### src/rtl/branch_redirect_controller.sv
// branch_redirect_controller
//   Sequences control-flow resolution between EX, the instruction cache and
//   fetch/decode. An accepted branch/jump/FENCE.I is latched, an I-cache flush
//   is run for FENCE.I, a redirect is offered to fetch until accepted, and a
//   one-cycle branch_reset releases decode from its branch-wait stall.
//
//   state      | meaning
//   -----------+-----------------------------------------------------------
//   IDLE       | waiting for a resolved control-flow instruction from EX
//   FLUSH_WAIT | FENCE.I accepted, I-cache invalidate requested
//   REDIRECT   | redirect_pc offered to fetch until fetch_ready
//   RELEASE    | one-cycle branch_reset pulse, then back to IDLE
//
// Ports
//   clk, rst_n                 clock, async active-low reset
//   stall_in                   MEM stall, blocks acceptance in IDLE only
//   ex_branch_valid/taken      resolved control-flow instruction from EX
//   ex_is_fencei               instruction is FENCE.I (implies taken)
//   ex_branch_target           resolved target (PC+4 for FENCE.I)
//   icache_flush_req/done      I-cache invalidate handshake
//   redirect_valid/pc          redirect offer to fetch
//   fetch_ready                fetch accepts the redirect
//   branch_reset               one-cycle release pulse
//   busy                       FSM not IDLE
//   redirect_count             completed redirects (wraps)
//   not_taken_count            resolved not-taken branches (wraps)
//   protocol_error             sticky protocol violation flag
module branch_redirect_controller #(
  parameter int XLEN  = 64,
  parameter int CNT_W = 32
) (
  input  logic             clk,
  input  logic             rst_n,
  input  logic             stall_in,
  input  logic             ex_branch_valid,
  input  logic             ex_branch_taken,
  input  logic             ex_is_fencei,
  input  logic [XLEN-1:0]  ex_branch_target,
  output logic             icache_flush_req,
  input  logic             icache_flush_done,
  output logic             redirect_valid,
  output logic [XLEN-1:0]  redirect_pc,
  input  logic             fetch_ready,
  output logic             branch_reset,
  output logic             busy,
  output logic [CNT_W-1:0] redirect_count,
  output logic [CNT_W-1:0] not_taken_count,
  output logic             protocol_error
);

  typedef enum logic [1:0] {
    IDLE       = 2'd0,
    FLUSH_WAIT = 2'd1,
    REDIRECT   = 2'd2,
    RELEASE    = 2'd3
  } state_t;

  localparam logic [XLEN-1:0] PC_ALIGN_MASK = ~{{(XLEN-1){1'b0}}, 1'b1};

  state_t state, state_nxt;

  logic accept;
  logic fetch_take;
  logic violation;

  assign accept     = ex_branch_valid && !stall_in && (state == IDLE);
  assign fetch_take = (state == REDIRECT) && fetch_ready;
  // fetch_ready is only legal while a redirect is being offered.
  assign violation  = (ex_branch_valid && (state != IDLE)) ||
                      (fetch_ready && (state != REDIRECT));

  // State register
  always_ff @(posedge clk or negedge rst_n) begin
    if (!rst_n) begin
      state <= IDLE;
    end else begin
      state <= state_nxt;
    end
  end

  // Next-state logic
  always_comb begin
    state_nxt = state;
    case (state)
      IDLE: begin
        if (accept) begin
          if (ex_is_fencei) begin
            state_nxt = FLUSH_WAIT;
          end else if (ex_branch_taken) begin
            state_nxt = REDIRECT;
          end else begin
            state_nxt = RELEASE;
          end
        end
      end
      FLUSH_WAIT: begin
        if (icache_flush_done) begin
          state_nxt = REDIRECT;
        end
      end
      REDIRECT: begin
        if (fetch_ready) begin
          state_nxt = RELEASE;
        end
      end
      RELEASE: begin
        state_nxt = IDLE;
      end
      default: begin
        state_nxt = IDLE;
      end
    endcase
  end

  // Moore outputs
  always_comb begin
    icache_flush_req = 1'b0;
    redirect_valid   = 1'b0;
    branch_reset     = 1'b0;
    busy             = 1'b1;
    case (state)
      IDLE:       busy             = 1'b0;
      FLUSH_WAIT: icache_flush_req = 1'b1;
      REDIRECT:   redirect_valid   = 1'b1;
      RELEASE:    branch_reset     = 1'b1;
      default:    busy             = 1'b1;
    endcase
  end

  // Redirect target, halfword aligned; only an accept may change it.
  always_ff @(posedge clk or negedge rst_n) begin
    if (!rst_n) begin
      redirect_pc <= '0;
    end else if (accept) begin
      redirect_pc <= ex_branch_target & PC_ALIGN_MASK;
    end
  end

  // Statistics
  always_ff @(posedge clk or negedge rst_n) begin
    if (!rst_n) begin
      redirect_count  <= '0;
      not_taken_count <= '0;
    end else begin
      if (fetch_take) begin
        redirect_count <= redirect_count + 1'b1;
      end
      if (accept && !ex_is_fencei && !ex_branch_taken) begin
        not_taken_count <= not_taken_count + 1'b1;
      end
    end
  end

  // Sticky protocol violation flag
  always_ff @(posedge clk or negedge rst_n) begin
    if (!rst_n) begin
      protocol_error <= 1'b0;
    end else if (violation) begin
      protocol_error <= 1'b1;
    end
  end

endmodule

### config.mk
export PLATFORM = ihp-sg13g2
export DESIGN_NAME = branch_redirect_controller
export DESIGN_NICKNAME = d
export VERILOG_FILES = /design/src/rtl/branch_redirect_controller.sv
export SDC_FILE = /design/constraint.sdc
export NUM_CORES = 1
export LEC_CHECK = 0
export BUFFER_PORTS_ARGS = -buffer_cell sg13g2_buf_4
export CAP_MARGIN = 5
export CORE_AREA = 20 20 165 168
export CTS_BUF_LIST = sg13g2_buf_16
export CTS_CLUSTER_DIAMETER = 100
export DETAILED_ROUTE_END_ITERATION = 8
export DIE_AREA = 0 0 185 188
export GPL_TIMING_DRIVEN = 1
export MAX_ROUTING_LAYER = Metal4
export PLACE_DENSITY = 0.76
export REMOVE_ABC_BUFFERS = 1
export SLEW_MARGIN = 20
export SYNTH_ARGS = -nofsm -noshare
export SYNTH_HDL_FRONTEND = slang
export SYNTH_SLANG_ARGS = --single-unit
### constraint.sdc
create_clock -name clk -period 3.5 [get_ports clk]
set_input_delay 0.525 -clock clk [delete_from_list [all_inputs] [get_ports clk]]
set_output_delay 0.525 -clock clk [all_outputs]
set_load 0.05 [all_outputs]
==> results.toml <==
[job]
timing.max_cap.violations = 0

[placement]
place.gp.congestion = 0.702
post_dp_cell_area_mm2 = 0.0129
dp_hpwl_mm = 17.1
number_of_i_o_port_buffers = 202

[routing]
detail_route.drc_violations = 0
dr_total_vias = 3902
metal4WireLength_um = 211
antenna_viol_nets_final = 0
drt_pre_antenna_iters = 4
routed_wl_mm = 21.9
wire_per_inst_um = 32.5
detail_route.wirelength.metal2_mm = 11.4
vias_per_cell = 5.78
topRoutingLayerUsed = "Metal4"
drtIter0Drc = 209
route.metal3.wl_mm = 10.3

[timing]
unrepaired_setup_endpoints_after_global_routing = "no"
final.setup_skew_ns = 0.00811
worst_slew_pin_slew_ns = 0.482
slew-limit-headroom_pct = 80.8
layout_min_cycle_time_ns = 1.76
finalHoldViolations = 0
final_max_slew_viol_count = 0
share_of_the_cycle_needed_by_the_critical_path_after_routing_pct = 50.3
drv_fanout = 1
final-setup-viol-count = 0
totalNegativeSetupSlack_ns = 0
maxClockFrequency_mhz = 568
final.hold.worst_slack_ns = 0.278

[floorplanning]
initial_core_util_pct = 47.6
placementRows = 38
io-pin-count = 205
core_area_mm2 = 0.0208
die-area_mm2 = 0.0348
die_height_um = 188
fp.dieW_um = 185
well_tap_count = 0

[clock_network]
clock_path_buffers = 3
cts_setup_buffers = 0
cts_hold_buffers = 0
cts_buffers = 49
clock_tree_from_tritoncts = "built"
clk_latency_ns = 0.28
post_cts.resized_instances = 0
h-tree-depth = 5
clkSlewWorstSetupHoldPaths_ns = 0.02
clock_sinks = 130
cts.root.buffer_cell = "sg13g2_buf_16"

[critical_path]
start_kind = "flop"
worst-path-buf-inv = 3
cp_slowest_cell = "sg13g2_nor2_1"
setup_crit_path_kind = "reg -> reg"
worst_path_fanout_max = 8
r2r-start = "state[0]$_DFFE_PN0P_"
cp_top_family = "buffers and inverters"
crit_path_dat_ns = 1.92
worst_endpoint_required_time_ns = 3.66
max_stage_delay_ns = 0.39
critical_path.cell_chain = "nor2_1 > inv_1 > nor2_1 > buf_1 > buf_1 > mux2_1"
crit_path_end_kind = "flop"
launching_element_of_the_worst_setup_path = "state[0]$_DFFE_PN0P_"

[logic_synthesis]
flip_flop_cell_with_the_highest_count_after_synthesis = "sg13g2_dfrbpq_1"
number_of_unique_standard_cell_types_used_by_synthesis = 28
synth.yosys.seq_area_share_pct = 64.5
postSynthCellCount = 408
yosys_warnings = 1
post_synth.cell_area_avg_um2 = 24.2
ff_latch_count_synth = 130
mappedNetlistArea_mm2 = 0.00987

[global_routing]
largest_net_degree_at_the_start_of_global_routing = 17
grt_first_pass_wirelength_mm = 32.9
grt_util_all_layers_pct = 11.7
grt_remaining_overflow = 0
vias_in_the_first_global_route = 4360
antenna_found_initial = 0

[cells_and_area]
drive_above_1_share_pct = 37.8
ant_diodes = 0
area_delta_synth_final_pct = 52.9
postLayoutCellArea_mm2 = 0.0151
final_core_utilization_pct = 72.7
count_of_filler_cells_inserted_in_the_layout = 795
nets = 747

[status]
outcome = "finished with violations"
failed_checks = "fanout limit"

[hold_path]
hold_path_startpoint = "not_taken_count[31]$_DFFE_PN0P_"
hold_path.class = "reg -> reg"

[power]
power.ir.vdd_worst_v = 0.0128
power-per-cell-area_mw_per_mm2 = 473
cellLeakagePower_nw = 529
[state kept, by name (all words and copies together) (netlist names)]
register	cells
redirect_pc	63
not_taken_count	32
redirect_count	32
state	2
protocol_error	1
[metrics by stage]
stage                     total power [mW]  setup WS, ns  instances
after floorplan                       3.79         0.412        390
after global placement                4.46          1.45        624
after detailed placement              4.47          1.42        624
after CTS                             7.18          1.70        675
after global routing                  7.33          1.57        675
final                                 7.14          1.74        675
[per-layer routing]
metal,vias to the layer above,track usage [%]
Metal1,2039,-
Metal4,0,0.0761
Metal5,-,-
Metal2,1834,20.6
Metal3,29,13.7
[synth_stat cells (all sizes together) (5+ instances only)]
master  instances  area share (%)
nand4          17             1.9
nor2           15             1.1
and3            5            0.64
xor2           12             1.8
buf            18             1.8
and4            6            0.88
nand3          28             2.6
mux2           64              12
xnor2          52             7.6
dfrbpq        130              65
and2            9            0.83
nand2          23             1.7
[layout make-up]
cell class / instances / area [um2] / share of cell area [%]
clock buffers: 49 / 2220 / 14.7
tie cells: 1 / 7.26 / 0.0481
inverters: 4 / 21.8 / 0.144
repair buffers: 234 / 3170 / 21.0
clock inverters: 2 / 10.9 / 0.0721
flip-flops and latches: 130 / 6370 / 42.2
multi-input cells: 255 / 3290 / 21.8
[power by group]
part	internal, mW	switching, mW
logic	0.692	1.01
clock network	2.03	0.654
registers	2.59	0.176
[cells in the final DEF, fill, tap and decap left out, types with 9 or more instances in the layout]
| cell type | synthesis | routed |
|---|---|---|
| sg13g2_buf_4 | 6 | 202 |
| sg13g2_dfrbpq_1 | 130 | 130 |
| sg13g2_mux2_1 | 64 | 64 |
| sg13g2_xnor2_1 | 52 | 52 |
| sg13g2_buf_16 | 0 | 49 |
| sg13g2_buf_1 | 10 | 30 |
| sg13g2_nand3_1 | 28 | 28 |
| sg13g2_nand2_1 | 23 | 23 |
| sg13g2_nand4_1 | 17 | 17 |
| sg13g2_nor2_1 | 15 | 15 |
| sg13g2_xor2_1 | 12 | 12 |
| sg13g2_and2_1 | 9 | 9 |
[worst paths after layout]
kind,endpoint,slack [ns],cells after the start
max,redirect_pc[21]$_DFFE_PN0P_,1.74,6
min,not_taken_count[31]$_DFFE_PN0P_,0.28,1
max reg2reg,redirect_pc[21]$_DFFE_PN0P_,1.74,6
min reg2reg,not_taken_count[31]$_DFFE_PN0P_,0.28,1
max in group asynchronous,redirect_pc[5]$_DFFE_PN0P_,2.11,5
min in group asynchronous,not_taken_count[6]$_DFFE_PN0P_,0.46,1
[cell families (layout without fill, tap and decap cells)]
logic type,Yosys count,count (layout),share of synthesized area (%)
flops,130,130,64.5
compound gates,5,5,0.478
buf+inv,22,289,2.02
xor+xnor,64,64,9.41
simple gates,122,122,11.7
mux,64,64,11.8
other cells,1,1,0.0735
No activity file was read; power rests on OpenSTA's default activity.
